This run uses the IHP SG13G2 PDK with a modified .lib file. The gates' delay, capacitance and power values were changed, so the results differ from those of the original IHP SG13G2. The other PDK files (.lef, .gds, wire RC) are unchanged.

--- src/rtl/mips_pkg.sv ---
// mips_pkg: instruction kinds, opcode/funct constants and loader states.
// IMEM_LOADER_NOP_PAD_EN adds the PAD loader state.
package mips_pkg;
  typedef enum logic [3:0] {
    K_ADD, K_SUB, K_AND, K_OR, K_SLT, K_LW, K_SW, K_BEQ, K_ADDI, K_J
  } kind_e;
  localparam logic [5:0] OP_RTYPE = 6'b000000;
  localparam logic [5:0] OP_LW    = 6'b100011;
  localparam logic [5:0] OP_SW    = 6'b101011;
  localparam logic [5:0] OP_BEQ   = 6'b000100;
  localparam logic [5:0] OP_ADDI  = 6'b001000;
  localparam logic [5:0] OP_J     = 6'b000010;
  localparam logic [5:0] FN_ADD   = 6'b100000;
  localparam logic [5:0] FN_SUB   = 6'b100010;
  localparam logic [5:0] FN_AND   = 6'b100100;
  localparam logic [5:0] FN_OR    = 6'b100101;
  localparam logic [5:0] FN_SLT   = 6'b101010;
  typedef enum logic [1:0] {
    S_LOAD,
`ifdef IMEM_LOADER_NOP_PAD_EN
    S_PAD,
`endif
    S_DONE,
    S_ERR
  } state_e;
endpackage

--- src/rtl/instr_encoder.sv ---
// instr_encoder: combinational descriptor-to-MIPS-word encoder with kind validity flag.
module instr_encoder
  import mips_pkg::*;
(
  input  logic [3:0]  kind,
  input  logic [4:0]  rs,
  input  logic [4:0]  rt,
  input  logic [4:0]  rd,
  input  logic [25:0] imm,
  output logic [31:0] word,
  output logic        kind_valid
);
  logic [31:0] r_base;
  logic [31:0] i_base;
  assign r_base = {OP_RTYPE, rs, rt, rd, 5'd0, 6'd0};
  assign i_base = {6'd0, rs, rt, imm[15:0]};
  always_comb begin
    word = 32'd0;
    kind_valid = 1'b1;
    case (kind_e'(kind))
      K_ADD:   word = r_base | {26'd0, FN_ADD};
      K_SUB:   word = r_base | {26'd0, FN_SUB};
      K_AND:   word = r_base | {26'd0, FN_AND};
      K_OR:    word = r_base | {26'd0, FN_OR};
      K_SLT:   word = r_base | {26'd0, FN_SLT};
      K_LW:    word = i_base | {OP_LW, 26'd0};
      K_SW:    word = i_base | {OP_SW, 26'd0};
      K_BEQ:   word = i_base | {OP_BEQ, 26'd0};
      K_ADDI:  word = i_base | {OP_ADDI, 26'd0};
      K_J:     word = {OP_J, imm};
      default: kind_valid = 1'b0;
    endcase
  end
endmodule

--- src/rtl/imem_loader.sv ---
// imem_loader: encodes descriptors into sequential imem writes, holding the core until loaded.
// IMEM_LOADER_NOP_PAD_EN fills the unwritten tail of memory with nops before release.
module imem_loader
  import mips_pkg::*;
#(
  parameter int DEPTH  = 64,
  parameter int ADDR_W = 6
) (
  input  logic              clk,
  input  logic              reset,
  input  logic              in_valid,
  output logic              in_ready,
  input  logic [3:0]        in_kind,
  input  logic [4:0]        in_rs,
  input  logic [4:0]        in_rt,
  input  logic [4:0]        in_rd,
  input  logic [25:0]       in_imm,
  input  logic              in_last,
  output logic              imem_we,
  output logic [ADDR_W-1:0] imem_addr,
  output logic [31:0]       imem_wdata,
  output logic [ADDR_W:0]   count,
  output logic              cpu_run,
  output logic              load_err
);
  localparam logic [ADDR_W:0] LAST_ADDR = (ADDR_W+1)'(DEPTH - 1);
  state_e            state_d, state_q;
  logic [ADDR_W:0]   count_d, count_q;
  logic              we_d, we_q;
  logic [ADDR_W-1:0] addr_d, addr_q;
  logic [31:0]       wdata_d, wdata_q;
  logic              err_d, err_q;
  logic              run_d, run_q;
  logic [31:0]       enc_word;
  logic              enc_ok;
  logic              xfer;
  logic              full;
  instr_encoder u_enc (
    .kind(in_kind), .rs(in_rs), .rt(in_rt), .rd(in_rd), .imm(in_imm),
    .word(enc_word), .kind_valid(enc_ok)
  );
  assign xfer = in_valid && state_q == S_LOAD;
  assign full = count_q == LAST_ADDR;
  always_comb begin
    state_d = state_q;
    count_d = count_q;
    we_d    = 1'b0;
    addr_d  = addr_q;
    wdata_d = wdata_q;
    err_d   = err_q;
    run_d   = state_q == S_DONE;
    if (xfer && !enc_ok) begin
      err_d   = 1'b1;
      state_d = S_ERR;
    end else if (xfer) begin
      we_d    = 1'b1;
      addr_d  = count_q[ADDR_W-1:0];
      wdata_d = enc_word;
      count_d = count_q + 1'b1;
`ifdef IMEM_LOADER_NOP_PAD_EN
      state_d = full ? S_DONE : in_last ? S_PAD : S_LOAD;
`else
      state_d = (full || in_last) ? S_DONE : S_LOAD;
`endif
    end
`ifdef IMEM_LOADER_NOP_PAD_EN
    else if (state_q == S_PAD) begin
      we_d    = 1'b1;
      addr_d  = count_q[ADDR_W-1:0];
      wdata_d = 32'd0;
      count_d = count_q + 1'b1;
      state_d = full ? S_DONE : S_PAD;
    end
`endif
  end
  always_ff @(posedge clk or posedge reset) begin
    if (reset) begin
      state_q <= S_LOAD;
      count_q <= '0;
      we_q    <= 1'b0;
      addr_q  <= '0;
      wdata_q <= 32'd0;
      err_q   <= 1'b0;
      run_q   <= 1'b0;
    end else begin
      state_q <= state_d;
      count_q <= count_d;
      we_q    <= we_d;
      addr_q  <= addr_d;
      wdata_q <= wdata_d;
      err_q   <= err_d;
      run_q   <= run_d;
    end
  end
  assign in_ready   = state_q == S_LOAD;
  assign imem_we    = we_q;
  assign imem_addr  = addr_q;
  assign imem_wdata = wdata_q;
  assign count      = count_q;
  assign cpu_run    = run_q;
  assign load_err   = err_q;
endmodule
--- config.mk ---
export PLATFORM = ihp-sg13g2
export DESIGN_NAME = imem_loader
export DESIGN_NICKNAME = d
export VERILOG_FILES = /design/src/rtl/mips_pkg.sv /design/src/rtl/instr_encoder.sv /design/src/rtl/imem_loader.sv
export SDC_FILE = /design/constraint.sdc
export NUM_CORES = 1
export LEC_CHECK = 0
export BUFFER_PORTS_ARGS = -buffer_cell sg13g2_buf_2
export CAP_MARGIN = 10
export CORE_AREA = 18 18 149 87
export CTS_BUF_LIST = sg13g2_buf_4 sg13g2_buf_8
export CTS_CLUSTER_SIZE = 8
export DETAILED_ROUTE_END_ITERATION = 8
export DIE_AREA = 0 0 167 105
export LIB_FILES = /design/modified/sg13g2_stdcell_typ_1p20V_25C.lib
export PLACE_DENSITY = 0.8
export SLEW_MARGIN = 20
export SYNTH_ARGS = -nofsm -noshare
export SYNTH_HDL_FRONTEND = slang
export SYNTH_SLANG_ARGS = --single-unit
--- constraint.sdc ---
create_clock -name clk -period 1.2 [get_ports clk]
set_input_delay 0.06 -clock clk [delete_from_list [all_inputs] [get_ports clk]]
set_output_delay 0.06 -clock clk [all_outputs]
set_load 0.02 [all_outputs]
--- ihp-sg13g2_excerpts/config.mk ---
# Some lines of ihp-sg13g2/config.mk
# The design's config.mk overrides what is set with ?=.
export DONT_USE_CELLS += \
sg13g2_lgcp_1 \
sg13g2_sighold \
sg13g2_slgcp_1 \
sg13g2_dfrbp_2
export CORE_MARGIN ?= 17.5
export PLACE_DENSITY ?= 0.65
export MIN_ROUTING_LAYER    ?= Metal2
export MAX_ROUTING_LAYER    ?= Metal5
--- ihp-sg13g2_excerpts/tech.lef ---
# Some lines of ihp-sg13g2/lef/sg13g2_tech.lef
LAYER Metal1
  TYPE ROUTING ;
  DIRECTION HORIZONTAL ;
  PITCH 0.42 ;
  WIDTH 0.16 ;
END Metal1
LAYER Metal2
  TYPE ROUTING ;
  DIRECTION VERTICAL ;
  PITCH 0.48 ;
  WIDTH 0.20 ;
END Metal2
LAYER Metal3
  TYPE ROUTING ;
  DIRECTION HORIZONTAL ;
  PITCH 0.42 ;
  WIDTH 0.20 ;
END Metal3
LAYER Metal4
  TYPE ROUTING ;
  DIRECTION VERTICAL ;
  PITCH 0.48 ;
  WIDTH 0.20 ;
END Metal4
LAYER Metal5
  TYPE ROUTING ;
  DIRECTION HORIZONTAL ;
  PITCH 0.42 ;
  WIDTH 0.20 ;
END Metal5
# Some lines of ihp-sg13g2/lef/sg13g2_stdcell.lef
SITE CoreSite
  CLASS CORE ;
  SIZE 0.48 BY 3.78 ;
END CoreSite
--- ihp-sg13g2_excerpts/setRC.tcl ---
# Some lines of ihp-sg13g2/setRC.tcl
# Resistance in kohm and capacitance in pF, per um of wire. Final timing uses extracted values instead.
set_layer_rc -layer Metal2 -resistance 2.53519E-03 -capacitance 1.69121E-04
set_layer_rc -layer Metal3 -resistance 1.54329E-03 -capacitance 1.82832E-04
set_layer_rc -layer Metal4 -resistance 6.31424E-04 -capacitance 1.66454E-04
set_layer_rc -layer Metal5 -resistance 6.84051E-04 -capacitance 8.57431E-05
set_wire_rc -signal -resistance 2.07259E-03 -capacitance 1.73072E-04
set_wire_rc -clock -resistance 2.48603E-03 -capacitance 1.44812E-04
--- ihp-sg13g2_excerpts/modified/cells.lib ---
/* modified .lib (not the original values) */
/* Excerpt of the modified library that the flow read. It holds, for a selection of cell families,
   the type with the most total area after synthesis of the first run. Some cells of the worst setup
   path after layout of the first run are included. Delay tables are given for some arcs of that
   path, cut to the rows and columns near its slews and loads. The other tables are samples, cut to
   their first index points. Other cells, attributes and tables are omitted. */
/* /design/modified/sg13g2_stdcell_typ_1p20V_25C.lib (modified) */
library (sg13g2_stdcell_typ_1p20V_25C) {
  delay_model : table_lookup;
  capacitive_load_unit (1,pf);
  leakage_power_unit : "1pW";
  time_unit : "1ns";
  voltage_unit : "1V";
  nom_voltage : 1.2;
  power_lut_template (POWER_7x7ds1) {
    variable_1 : input_transition_time;
    variable_2 : total_output_net_capacitance;
  }
  lu_table_template (TIMING_DELAY_7x7ds1) {
    variable_1 : input_net_transition;
    variable_2 : total_output_net_capacitance;
  }
  power_lut_template (passive_POWER_7x1ds1) {
    variable_1 : input_transition_time;
  }
  cell (sg13g2_a22oi_1) {
    area : 10.8486;
    cell_leakage_power : 130.533;
    pin (Y) {
      direction : "output";
      function : "!((A1*A2)+(B1*B2))";
      max_capacitance : 0.3;
      timing () {
        related_pin : "A1";
        timing_sense : negative_unate;
        timing_type : combinational;
        cell_rise (TIMING_DELAY_7x7ds1) {
          index_1 ("0.0186, 0.0966, 0.174");
          index_2 ("0.001, 0.0234");
          values ( \
            "0.0762462, 0.261625", \
            "0.115659, 0.308587", \
            "0.139097, 0.347676" \
          );
        }
      }
      internal_power () {
        related_pin : "B2";
        rise_power (POWER_7x7ds1) {
          index_1 ("0.0186, 0.0966");
          index_2 ("0.001, 0.0234");
          values ( \
            "0.00354938, 0.00388454", \
            "0.00318616, 0.00357439" \
          );
        }
      }
    }
    pin (A1) {
      direction : "input";
      capacitance : 0.00338293;
    }
    pin (A2) {
      direction : "input";
      capacitance : 0.0033743;
    }
    pin (B1) {
      direction : "input";
      capacitance : 0.00331128;
    }
    pin (B2) {
      direction : "input";
      capacitance : 0.00328678;
    }
  }
  cell (sg13g2_and2_1) {
    area : 9.072;
    cell_leakage_power : 88.0704;
    pin (X) {
      direction : "output";
      function : "(A*B)";
      max_capacitance : 0.3;
      timing () {
        related_pin : "A";
        timing_sense : positive_unate;
        timing_type : combinational;
        cell_rise (TIMING_DELAY_7x7ds1) {
          index_1 ("0.0186, 0.0966, 0.174");
          index_2 ("0.001, 0.0234, 0.039");
          values ( \
            "0.0881757, 0.179659, 0.237784", \
            "0.130988, 0.223766, 0.28179", \
            "0.159083, 0.252959, 0.311284" \
          );
        }
      }
    }
    pin (A) {
      direction : "input";
      capacitance : 0.00190692;
    }
    pin (B) {
      direction : "input";
      capacitance : 0.00190209;
    }
  }
  cell (sg13g2_buf_2) {
    area : 9.072;
    pin (X) {
      direction : "output";
      function : "A";
      max_capacitance : 0.6;
      timing () {
        related_pin : "A";
        timing_sense : positive_unate;
        timing_type : combinational;
        cell_fall (TIMING_DELAY_7x7ds1) {
          index_1 ("0.0186, 0.0966, 0.174, 0.3294");
          index_2 ("0.001, 0.0468, 0.078");
          values ( \
            "0.0586058, 0.117665, 0.151398", \
            "0.0934356, 0.153743, 0.187557", \
            "0.116335, 0.178471, 0.212432", \
            "0.148641, 0.215344, 0.24925" \
          );
        }
      }
    }
    pin (A) {
      direction : "input";
      capacitance : 0.00235733;
    }
  }
  cell (sg13g2_buf_8) {
    area : 23.5872;
    cell_leakage_power : 387.906;
    pin (X) {
      direction : "output";
      function : "A";
      max_capacitance : 2.4;
    }
    pin (A) {
      direction : "input";
      capacitance : 0.0077092;
    }
  }
  cell (sg13g2_dfrbpq_1) {
    area : 48.9888;
    cell_leakage_power : 275.679;
    pin (Q) {
      direction : "output";
      function : "IQ";
      max_capacitance : 0.3;
    }
    pin (CLK) {
      direction : "input";
      capacitance : 0.00274198;
      internal_power () {
        rise_power (passive_POWER_7x1ds1) {
          index_1 ("0.0186, 0.0966, 0.174");
          values ( \
            "0.0129248, 0.0124728, 0.0125037" \
          );
        }
      }
    }
    pin (D) {
      direction : "input";
      capacitance : 0.00140542;
    }
    pin (RESET_B) {
      direction : "input";
      capacitance : 0.00503579;
    }
    ff (IQ,IQN) {
      clear : "RESET_B'";
      clocked_on : "CLK";
      next_state : "D";
    }
  }
  cell (sg13g2_dfrbpq_2) {
    area : 50.8032;
    pin (Q) {
      direction : "output";
      function : "IQ";
      max_capacitance : 0.6;
      timing () {
        related_pin : "CLK";
        timing_sense : non_unate;
        timing_type : rising_edge;
        cell_fall (TIMING_DELAY_7x7ds1) {
          index_1 ("0.0186, 0.0966");
          index_2 ("0.001, 0.0468");
          values ( \
            "0.181808, 0.249794", \
            "0.222767, 0.290675" \
          );
        }
      }
    }
    pin (CLK) {
      direction : "input";
      capacitance : 0.00275127;
    }
    pin (D) {
      direction : "input";
      capacitance : 0.00140905;
    }
    pin (RESET_B) {
      direction : "input";
      capacitance : 0.00507941;
    }
    ff (IQ,IQN) {
      clear : "RESET_B'";
      clocked_on : "CLK";
      next_state : "D";
    }
  }
  cell (sg13g2_inv_1) {
    area : 5.4432;
    cell_leakage_power : 28.9815;
    pin (Y) {
      direction : "output";
      function : "!(A)";
      max_capacitance : 0.3;
    }
    pin (A) {
      direction : "input";
      capacitance : 0.00283878;
    }
  }
  cell (sg13g2_inv_4) {
    area : 10.8864;
    pin (Y) {
      direction : "output";
      function : "!(A)";
      max_capacitance : 1.2;
      timing () {
        related_pin : "A";
        timing_sense : negative_unate;
        timing_type : combinational;
        cell_rise (TIMING_DELAY_7x7ds1) {
          index_1 ("0.0186, 0.0966, 0.174");
          index_2 ("0.001, 0.0936, 0.156");
          values ( \
            "0.0135351, 0.0683718, 0.103531", \
            "0.0251635, 0.102727, 0.139247", \
            "0.0307564, 0.129875, 0.170784" \
          );
        }
      }
    }
    pin (A) {
      direction : "input";
      capacitance : 0.0111089;
    }
  }
  cell (sg13g2_mux2_1) {
    area : 18.144;
    cell_leakage_power : 194.608;
    pin (X) {
      direction : "output";
      function : "(!S*A0)+(S*A1)";
      max_capacitance : 0.3;
      timing () {
        related_pin : "A0";
        timing_sense : positive_unate;
        timing_type : combinational;
        cell_rise (TIMING_DELAY_7x7ds1) {
          index_1 ("0.0186, 0.0966, 0.174");
          index_2 ("0.001, 0.0234");
          values ( \
            "0.0902045, 0.170837", \
            "0.130753, 0.211765", \
            "0.158346, 0.240378" \
          );
        }
      }
    }
    pin (A0) {
      direction : "input";
      capacitance : 0.00308641;
    }
    pin (A1) {
      direction : "input";
      capacitance : 0.00320192;
    }
    pin (S) {
      direction : "input";
      capacitance : 0.00560584;
    }
  }
  cell (sg13g2_nand2_1) {
    area : 7.2576;
    cell_leakage_power : 74.746;
    pin (Y) {
      direction : "output";
      function : "!(A*B)";
      max_capacitance : 0.3;
    }
    pin (A) {
      direction : "input";
      capacitance : 0.00242418;
    }
    pin (B) {
      direction : "input";
      capacitance : 0.00250162;
    }
  }
  cell (sg13g2_nand2b_1) {
    area : 9.072;
    pin (Y) {
      direction : "output";
      function : "!(!A_N*B)";
      max_capacitance : 0.3;
      timing () {
        related_pin : "A_N";
        timing_sense : positive_unate;
        timing_type : combinational;
        cell_rise (TIMING_DELAY_7x7ds1) {
          index_1 ("0.174, 0.3294");
          index_2 ("0.001, 0.0234, 0.039");
          values ( \
            "0.143741, 0.233716, 0.292629", \
            "0.183753, 0.276751, 0.335545" \
          );
        }
      }
    }
    pin (A_N) {
      direction : "input";
      capacitance : 0.00188343;
    }
    pin (B) {
      direction : "input";
      capacitance : 0.00254131;
    }
  }
  cell (sg13g2_nor2_1) {
    area : 7.2576;
    cell_leakage_power : 67.9973;
    pin (Y) {
      direction : "output";
      function : "!(A+B)";
      max_capacitance : 0.3;
    }
    pin (A) {
      direction : "input";
      capacitance : 0.00316231;
    }
    pin (B) {
      direction : "input";
      capacitance : 0.00303582;
    }
  }
  cell (sg13g2_nor4_1) {
    area : 10.8864;
    pin (Y) {
      direction : "output";
      function : "!(A+B+C+D)";
      max_capacitance : 0.3;
      timing () {
        related_pin : "C";
        timing_sense : negative_unate;
        timing_type : combinational;
        cell_rise (TIMING_DELAY_7x7ds1) {
          index_1 ("0.0186, 0.0966");
          index_2 ("0.001, 0.0234, 0.039");
          values ( \
            "0.102513, 0.382775, 0.575253", \
            "0.127644, 0.409906, 0.603051" \
          );
        }
      }
    }
    pin (A) {
      direction : "input";
      capacitance : 0.00310622;
    }
    pin (B) {
      direction : "input";
      capacitance : 0.00312312;
    }
    pin (C) {
      direction : "input";
      capacitance : 0.00309122;
    }
    pin (D) {
      direction : "input";
      capacitance : 0.00294589;
    }
  }
  cell (sg13g2_o21ai_1) {
    area : 9.072;
    cell_leakage_power : 83.5824;
    pin (Y) {
      direction : "output";
      function : "!((A1+A2)*B1)";
      max_capacitance : 0.3;
      timing () {
        related_pin : "A1";
        timing_sense : negative_unate;
        timing_type : combinational;
        cell_rise (TIMING_DELAY_7x7ds1) {
          index_1 ("0.0186, 0.0966, 0.174");
          index_2 ("0.001, 0.0234, 0.039");
          values ( \
            "0.0648363, 0.216918, 0.321054", \
            "0.0924879, 0.248351, 0.352762", \
            "0.110467, 0.275252, 0.380045" \
          );
        }
      }
      internal_power () {
        related_pin : "B1";
        rise_power (POWER_7x7ds1) {
          index_1 ("0.0186, 0.0966, 0.174");
          index_2 ("0.001, 0.0234, 0.039");
          values ( \
            "0.00163983, 0.00213711, 0.00212973", \
            "0.00149133, 0.00190857, 0.0019463", \
            "0.0016349, 0.0017685, 0.00190053" \
          );
        }
      }
    }
    pin (A1) {
      direction : "input";
      capacitance : 0.00266352;
    }
    pin (A2) {
      direction : "input";
      capacitance : 0.00263907;
    }
    pin (B1) {
      direction : "input";
      capacitance : 0.00253561;
    }
  }
  cell (sg13g2_or2_2) {
    area : 10.8864;
    cell_leakage_power : 131.133;
    pin (X) {
      direction : "output";
      function : "(A+B)";
      max_capacitance : 0.6;
      timing () {
        related_pin : "A";
        timing_sense : positive_unate;
        timing_type : combinational;
        cell_fall (TIMING_DELAY_7x7ds1) {
          index_1 ("0.0186, 0.0966");
          index_2 ("0.001, 0.0468");
          values ( \
            "0.0904268, 0.149263", \
            "0.113419, 0.172647" \
          );
        }
      }
    }
    pin (A) {
      direction : "input";
      capacitance : 0.00235785;
    }
    pin (B) {
      direction : "input";
      capacitance : 0.00219228;
    }
  }
  cell (sg13g2_tielo) {
    area : 7.2576;
    cell_leakage_power : 30.6594;
    pin (L_LO) {
      direction : "output";
      function : "0";
    }
  }
  cell (sg13g2_xnor2_1) {
    area : 14.5152;
    cell_leakage_power : 128.546;
    pin (Y) {
      direction : "output";
      function : "!(A^B)";
      max_capacitance : 0.3;
      timing () {
        related_pin : "A";
        timing_sense : non_unate;
        timing_type : combinational;
        cell_rise (TIMING_DELAY_7x7ds1) {
          index_1 ("0.0186, 0.0966");
          index_2 ("0.001, 0.0234, 0.039");
          values ( \
            "0.0756106, 0.259117, 0.384122", \
            "0.113894, 0.30383, 0.429342" \
          );
        }
      }
    }
    pin (A) {
      direction : "input";
      capacitance : 0.00416012;
    }
    pin (B) {
      direction : "input";
      capacitance : 0.00376535;
    }
  }
}
# results with the modified .lib
* After elaboration in Yosys (flattened, before gate mapping) *
Index checks and enable logic that the tools add are counted.

storage, ports and cells
  bits in registers = 50
  bits of input ports = 49
  output and inout bits = 49
  word-level logic and storage cells = 36

cells by class
  add/subtract/negate cells = 1
  eq/ne operators = 11
  mux-type cells = 7
  bitwise gates (word level) = 1
  reductions and logical operators = 9

operators by type and width
  operator                                              count
  case mux 32 bit (10 select lines)                     1
  equality test 4 x 3 -> 1 bit (second input constant)  4
  OR reduction 10 bit                                   1
  equality test 4 x 2 -> 1 bit (second input constant)  2
  equality test 4 bit (second input constant)           2
  adder 7 x 1 -> 7 bit (second input constant)          1
  equality test 7 x 6 -> 1 bit (second input constant)  1
  equality test 4 x 1 -> 1 bit (second input constant)  1
  logical NOT 4 bit                                     1
  two-way mux 1 bit                                     4
  two-way mux 2 bit                                     2
  equality test 2 x 1 -> 1 bit (second input constant)  1
  logical AND 1 bit                                     2
  logical NOT 2 bit                                     1
  AND reduction 2 bit                                   1
  nonzero test 2 bit                                    1
  logical NOT 1 bit                                     1
  logical OR 1 bit                                      1
  inverter 1 bit                                        1

* Longest topological paths before layout *
Gate-level depths: netlist of the first run.

  word-level depth = 7
  depth in mapped cells = 8
  mapped depth without buffers = 6

* Hierarchy *
A second synthesis of the first run with hierarchy kept.

unflattened totals
  cells, all modules = 247
  area, all modules = 4689.8 µm²

modules (own cells, without submodules)
  module         times used  cells each  area each (µm²)  sequential area each (µm²)
  imem_loader    1           127         3561.7           2449.4
  instr_encoder  1           120         1128.2           0.0

* Least setup slack after synthesis of the first run *
Ideal clock, no wire load.

  path type = register to register
  start point = reg state_q[1]
  end point = reg count_q[2] (netlist: count[2])
  library setup time = 0.144 ns
  arrival time = 0.975 ns
  data required time = 1.056 ns
  setup slack = 0.082 ns
  stages on the path, launching flop included = 9
  buffers on the path = 2
  period minus slack after synthesis = 1.118 ns
  cells stage by stage = dfrbpq_1 -> or2_2 -> inv_1 -> nand3_1 -> buf_4 -> inv_2 -> buf_8 -> nand3_1 -> xnor2_1

on the way
  word-level cells in the longest chain between the ends = 5

RTL lines
  element                                   RTL line           text
  start: declaration                        imem_loader.sv:27  state_e state_d, state_q;
  start signal: assignment                  imem_loader.sv:86  state_q <= state_d;
  logical NOT 2 bit (*)                     -
  net in_ready                              imem_loader.sv:12  output logic in_ready,
  logical AND 1 bit (*)                     imem_loader.sv:42  assign xfer = in_valid && state_q == S_LOAD;
  logical AND 1 bit                         imem_loader.sv:52  if (xfer && !enc_ok) begin
  inverter 1 bit (no source line)           -
  AND reduction 2 bit (no source line) (*)  -
  end signal: assignment                    imem_loader.sv:87  count_q <= count_d;
  end: declaration                          imem_loader.sv:28  logic [ADDR_W:0] count_d, count_q;

Mark *: on every way through the listed nets, which the timed path passes. The rest lies on a longest branch.
A chain may end at the register's enable or synchronous reset.

* Worst setup path after layout of the first run *
  start point = reg state_q[0]
  end point = reg state_q[0]

on the way
  word-level cells in the longest chain between the ends = 4
  elaborated cells between the ends (all ways) = 5
  those cells by class = mux (1); reduce/logical (4)

RTL lines
  element                                                         RTL line
  logical NOT 2 bit (*)                                           imem_loader.sv:42
  logical AND 1 bit (*)                                           imem_loader.sv:42
  logical AND 1 bit                                               imem_loader.sv:52
  two-way mux 2 bit / nonzero test 2 bit (equally long branches)  -

Mark *: on every way between the ends. The rest lies on a longest branch, timed or not.

* Use of the excerpt's cells after synthesis of the first run *
cells by type
  cell type         count  total area (µm²)
  dfrbpq_1          48     2351.5
  o21ai_1           29     263.1
  a22oi_1           21     227.8
  inv_1             31     168.7
  mux2_1            5      90.7
  nand2_1           12     87.1
  xnor2_1           6      87.1
  nand2b_1          8      72.6
  nor2_1            10     72.6
  buf_8             3      70.8
  and2_1            6      54.4
  nor4_1            3      32.7
  or2_2             2      21.8
  buf_2             1      9.1
  tielo             1      7.3
  other types (15)  50     558.8
  total             236    4176.0

* Cell delays on the worst setup path of the routed design of the first run *
Extracted parasitics: loads include the wires, and delays are computed at the effective capacitance, not at the whole load.

launch
  path type = register to register
  launch clock arrival = 0.2136 ns

arc by arc
  cell type  arc       edge in and out  wire delay to the input (ns)  slew at the input (ns)  load (pF)  cell delay (ns)
  dfrbpq_2   CLK to Q  rise to fall     0.0000                        0.0425                  0.0103     0.2082
  or2_2      A to X    fall to fall     0.0001                        0.0322                  0.0262     0.1265
  inv_4      A to Y    fall to rise     0.0005                        0.0503                  0.0155     0.0282
  nand4_1    C to Y    rise to fall     0.0001                        0.0226                  0.0028     0.1286
  buf_2      A to X    fall to fall     0.0000                        0.1170                  0.0299     0.1374
  nor4_1     C to Y    fall to rise     0.0006                        0.0572                  0.0068     0.1877
  nand2b_1   A_N to Y  rise to rise     0.0001                        0.2042                  0.0028     0.1590

at the end point
  arrival time = 1.1906 ns
  data required time = 1.2845 ns
  setup slack = 0.0939 ns

# results with the modified .lib
==> results.sh, run 1 <==
export IMPL_ant_nets=0
export IMPL_setup_slack_ns=0.0939
export IMPL_grt_pass1_wl_um=15300
export IMPL_fin_crit_sh_pct=92.2
export IMPL_critPathKind="reg2reg"
export IMPL_synth_warnings=1
export IMPL_antenna_found_initial=0
export IMPL_multi_input_area_um2=1420
export IMPL_critPathArrivalTime_ns=1.19
export IMPL_min_period_ns=1.11
export IMPL_drc=0
export IMPL_ys_flop_type="dfrbpq_1"
export IMPL_cts_tree="built"
export IMPL_yosysSeqAreaShare_pct=56.3
export IMPL_area_delta_synth_final_pct=29.3
export IMPL_maxSlewViolCount=0
export IMPL_r2r_cells=6
export IMPL_cts_sinks=48
export IMPL_pre_cts_ws_ns=-0.00706
export IMPL_die_w_um=167
export IMPL_nFillCells=474
export IMPL_routedLengthmetal2_um=4600
export IMPL_avgSynthCellArea_um2=17.7
export IMPL_io_pins=98
export IMPL_fin_cells=368
export IMPL_gp_congestion=0.587
export IMPL_grt_max_degree=9
export IMPL_placed_cell_area_um2=5070
export IMPL_num_vias=2125
export IMPL_dieArea_um2=17500
export IMPL_tightest_slew_ns=0.353
export IMPL_overflow=0
export IMPL_cp_max_fo=6
export IMPL_drt_initial_drc_count=93
export IMPL_max_clock_freq_mhz=904
export IMPL_io_buffer_count=96
export IMPL_fin_area_um2=5400
export IMPL_clk_latency_ns=0.22
export IMPL_p_total_mw=5.86
export IMPL_htree_levels=3
export IMPL_fin_nets=419
export IMPL_hold_path_class="in2reg"
export IMPL_required_ns=1.28
export IMPL_dp_hpwl_um=8080
export IMPL_crit_path_end_kind="flip-flop"
export IMPL_powerDensity_nw_per_um2=1090
export IMPL_synth_net_count=285
export IMPL_register_area_um2=2360
export IMPL_synth_top_area_share_pct=56.3
export IMPL_netlist_top_cells_area="dfrbpq_1 (56%), o21ai_1 (6.3%), a22oi_1 (5.5%)"
export IMPL_min_path_cells=3
export IMPL_clock_path_buffers=2
export IMPL_setup_viol=0
export IMPL_post_synth_instance_area_um2=4180
export IMPL_status="finished clean"
export IMPL_r2r_slack_ns=0.09
export IMPL_skew_ns=0.00351
export IMPL_num_antenna_cells=0
export IMPL_dr_pass1_iters=4
export IMPL_ir_drop_mv=12.0
export IMPL_synth_cell_types=30
export IMPL_drv_fanout=0
export IMPL_initial_utilization_pct=47.0
export IMPL_cts_buffers=9
export IMPL_clock_root_buffer="buf_4"
export IMPL_dp_cells=345
export IMPL_clkSlewWorstSetupHoldPaths_ns=0.04
export IMPL_wl_um=10000
export IMPL_route_metal4_wl_um=208
export IMPL_ys_seq_elements=48
export IMPL_die_h_um=105
export IMPL_tap_cells=0
export IMPL_yosysTopAreaCell="dfrbpq_1"
export IMPL_rows=18
export IMPL_wl_per_cell_um=27.2
export IMPL_max_slew_margin_pct=85.9
export IMPL_leakage_nw=140
export IMPL_drive_gt1_share_pct=34.0
export IMPL_core_area_um2=8880
export IMPL_wl_metal3_um=5200
export IMPL_track_usage_pct=7.80
export IMPL_maxCapViolations=0
export IMPL_first_global_vias=2288
export IMPL_finalHoldViolCount=0
export IMPL_avgViaCountPerCell=5.77
export IMPL_synth_cells=236
export IMPL_start_kind="flip-flop"
export IMPL_rsz0062_at_grt="yes"
power breakdown:
group          total (mW)  switching [mW]  internal [mW]
Sequential           3.73           0.241           3.49
Clock               0.628           0.319          0.309
Combinational        1.51           0.806          0.701
layout make-up:
class / instances / area share [%]
clock buffers: 9 / 2.42
inverters: 32 / 3.43
multi-input cells: 140 / 26.3
flip-flops and latches: 48 / 43.6
tie cells: 1 / 0.134
repair buffers: 138 / 24.1
timing repair:
| item | 4_1_cts | 5_1_grt |
|---|---|---|
| resized for setup | 0 | 9 |
| endpoints found under the setup margin | 0 | 26 |
| hold buffers | 6 | 2 |
| setup buffers | 0 | 7 |
| endpoints found under the hold margin | 6 | 2 |
synth_stat cells, types with 2 or more instances:
cell type,number
buf_8,3
nand2b_2,2
nor2b_1,2
and2_1,6
or2_1,2
a22oi_1,21
o21ai_1,29
a221oi_1,2
buf_1,6
nand2b_1,8
xor2_1,3
nor4_1,3
dfrbpq_1,48
nand2_1,12
nand4_1,3
inv_1,31
nor3_1,4
nor2_1,10
or2_2,2
mux2_1,5
a21oi_1,11
xnor2_1,6
buf_4,4
nand3_1,7
per-layer routing:
layer / part of all wire [%] / track usage [%] / vias up
Metal5: 0 / 0 / -
Metal4: 2.1 / 0 / 0
Metal3: 52 / 14.3 / 50
Metal2: 46 / 17.2 / 973
Metal1: - / - / 1102
worst max-delay path, stage by stage (launching register included):
cell and delay (ns):
dfrbpq_2 0.21, or2_2 0.13, inv_4 0.03, nand4_1 0.13
buf_2 0.14, nor4_1 0.19, nand2b_1 0.16
logic make-up (layout without fill, tap and decap cells):
group / count (synthesis) / in the layout / synth area share [%]
muxes: 5 / 5 / 2.17
AOI/OAI and AO/OA: 64 / 64 / 15.1
and+or+nand+nor: 62 / 62 / 13.4
other: 1 / 1 / 0.174
DFF: 48 / 48 / 56.3
xor gates and xnor gates: 9 / 9 / 3.13
buffers and inverters: 47 / 179 / 9.65
registers in the layout, summed over array words and instances, names as in the netlist:
signal	count
imem_we	1
imem_addr	6
imem_wdata	30
cpu_run	1
load_err	1
count	7
state_q	2
cell usage in the layout (no fill, tap or decap), types with 3 or more instances in the layout:
master           n
a21oi_1         10
dfrbpq_1        46
nand3_1          7
buf_1           25
nand2_1         12
xnor2_1          6
buf_4           10
a22oi_1         21
o21ai_1         29
mux2_1           5
nand4_1          3
xor2_1           3
nor3_1           4
buf_2          102
inv_1           30
nor4_1           3
nor2_1          10
nand2b_1         8
dlygate4sd3_1    8
and2_1           5
final timing paths:
kind	from	end
setup / recovery	state_q[0]	state_q[0]
hold / removal	in_imm[9]	imem_wdata[9]
setup reg to reg	state_q[0]	state_q[0]
hold reg to reg	load_err	load_err
max in group asynchronous	reset	imem_wdata[0]
min in group asynchronous	reset	imem_wdata[18]
metrics by stage:
| step | hold slack [ns] | TNS (ns) | util, % |
|---|---|---|---|
| final | 0.0110 | 0 | 60.8 |
| after global routing | 0.00211 | -0.00509 | 60.8 |
| after CTS | 0.00155 | 0 | 59.6 |
| after detailed placement | 0.229 | -0.00706 | 57.0 |
| after global placement | 0.225 | 0 | 57.0 |
| after floorplan | 0.164 | 0 | - |
Power figures use the tool's default switching activity.
==> run 2, diff against run 1 <==
- RECOVER_POWER: not set -> 25
- SKIP_CTS_REPAIR_TIMING: not set -> 1
# results with the modified .lib
==> results.sh, run 2 (same netlist as run 1, synthesis figures left out) <==
export IMPL_status="finished clean"
export IMPL_setup_slack_ns=0.0980
export IMPL_num_antenna_cells=0
export IMPL_drc=0
export IMPL_avgViaCountPerCell=5.73
export IMPL_cp_num_buf_inv=3
export IMPL_setup_viol=0
export IMPL_placed_cell_area_um2=5070
export IMPL_core_area_um2=8880
export IMPL_route_metal4_wl_um=123
export IMPL_track_usage_pct=7.69
export IMPL_pre_cts_ws_ns=-0.00706
export IMPL_cp_top_family="simple AND/OR/NAND/NOR gates"
export IMPL_clk_latency_ns=0.22
export IMPL_slowest_stage="dfrbpq_2"
export IMPL_cts_sinks=48
export IMPL_skew_ns=0.00435
export IMPL_clockPowerShare_pct=10.7
export IMPL_finalHoldViolCount=0
export IMPL_fin_area_um2=5360
export IMPL_tightest_slew_ns=0.345
export IMPL_start_kind="flip-flop"
export IMPL_die_h_um=105
export IMPL_max_slew_margin_pct=86.2
export IMPL_clock_path_buffers=2
export IMPL_mostFrequentLayoutCell="buf_2"
export IMPL_cpPeakStageDelay_ns=0.21
export IMPL_grt_pass1_wl_um=15100
export IMPL_powerDensity_nw_per_um2=1090
export IMPL_largest_reg_flops=30
export IMPL_num_vias=2104
export IMPL_maxCapViolations=0
export IMPL_cts_tree="built"
export IMPL_first_global_vias=2258
export IMPL_rows=18
export IMPL_area_delta_synth_final_pct=28.4
export IMPL_final_cell_mix="buf_2 (100), dfrbpq_1 (46), inv_1 (30)"
export IMPL_htree_levels=3
export IMPL_required_ns=1.28
export IMPL_cpMostUsedCell="inv_4"
export IMPL_combPwrFrac_pct=25.6
export IMPL_drive_gt1_share_pct=33.2
export IMPL_dieArea_um2=17500
export IMPL_tap_cells=0
export IMPL_dr_pass1_iters=4
export IMPL_die_w_um=167
export IMPL_hold_path_class="in2reg"
export IMPL_fin_crit_sh_pct=91.8
export IMPL_wl_metal3_um=5190
export IMPL_path_cells="or2_2 > inv_4 > nand3_1 > buf_2 > inv_4 > nand4_1 > xnor2_1"
export IMPL_wl_per_cell_um=27.2
export IMPL_crit_path_end_kind="flip-flop"
export IMPL_fin_nets=418
export IMPL_grt_max_degree=9
export IMPL_ant_nets=0
export IMPL_initial_utilization_pct=47.0
export IMPL_maxSlewViolCount=0
export IMPL_cp_max_fo=5
export IMPL_drt_initial_drc_count=87
export IMPL_overflow=0
export IMPL_max_clock_freq_mhz=907
export IMPL_io_buffer_count=96
export IMPL_cellInternalPower_mw=4.49
export IMPL_wl_um=9980
export IMPL_leakage_nw=140
export IMPL_min_period_ns=1.10
export IMPL_p_sw_mw=1.37
export IMPL_switching_share_pct=23.4
export IMPL_routedLengthmetal2_um=4670
export IMPL_critPathArrivalTime_ns=1.18
export IMPL_clkSlewWorstSetupHoldPaths_ns=0.04
export IMPL_p_seq_share_pct=63.7
export IMPL_io_pins=98
export IMPL_antenna_found_initial=0
export IMPL_cts_buffers=9
export IMPL_ir_drop_mv=10.4
export IMPL_gp_congestion=0.587
export IMPL_clock_root_buffer="buf_4"
export IMPL_rsz0062_at_grt="yes"
export IMPL_drv_fanout=0
export IMPL_dp_hpwl_um=8080
export IMPL_critPathKind="reg2reg"
[run 2: cell types whose count changed in the layout (fill, tap and decap cells not counted)]
cell,previous run,this run
buf_1,25,28
dlygate4sd3_1,8,7
buf_8,2,1
buf_2,102,100
[run 2: through the flow]
step	std cells	utilization, %	setup TNS (ns)	hold WS [ns]	power (mW)
after floorplan	236	-	0	0.164	4.50
after global placement	345	57.0	0	0.225	5.19
after detailed placement	345	57.0	-0.00706	0.229	5.24
after CTS	354	58.5	0	-0.00522	5.86
after global routing	367	60.4	-0.00566	0.00190	6.13
final	367	60.4	0	0.0104	5.86
[run 2: cell type report]
| type | instances | area, µm² |
|---|---|---|
| clock buffers | 9 | 131 |
| fillers | 478 | 3520 |
| multi-input cells | 140 | 1420 |
| inverters | 32 | 185 |
| repair buffers | 137 | 1260 |
| tie cells | 1 | 7.26 |
| flip-flops and latches | 48 | 2360 |
[run 2: worst register-to-register path: cells and delay by family (launching register included)]
kind          cells  stage delay, ns
xor+xnor          1            0.17
buf+inv           3            0.19
flops             1            0.21
simple gates      3            0.40
[run 2: power groups by stage]
stage	combinational [mW]	clock [mW]	sequential (mW)
after floorplan	0.467	0	4.03
after global routing	1.63	0.705	3.79
final	1.50	0.629	3.73
after global placement	1.44	0	3.75
after CTS	1.48	0.649	3.74
after detailed placement	1.48	0	3.76
[run 2: worst paths after layout]
check                      slack, ns  startpoint  cells after the start        endpoint
max                              0.1  state_q[0]                      7        count[3]
min                             0.01    in_rt[0]                      3  imem_wdata[16]
max reg2reg                      0.1  state_q[0]                      7        count[3]
min reg2reg                     0.30    load_err                      1        load_err
max in group asynchronous       0.54       reset                      4         imem_we
min in group asynchronous       0.14       reset                      2  imem_wdata[18]
[run 2: per-layer routing]
layer   global-route usage [%]  vias up  share of wire [%]
Metal5                       0        -              0.020
Metal4                       0        2                1.2
Metal3                    14.3       40                 52
Metal2                    16.8      963                 47
Metal1                       -     1099                  -
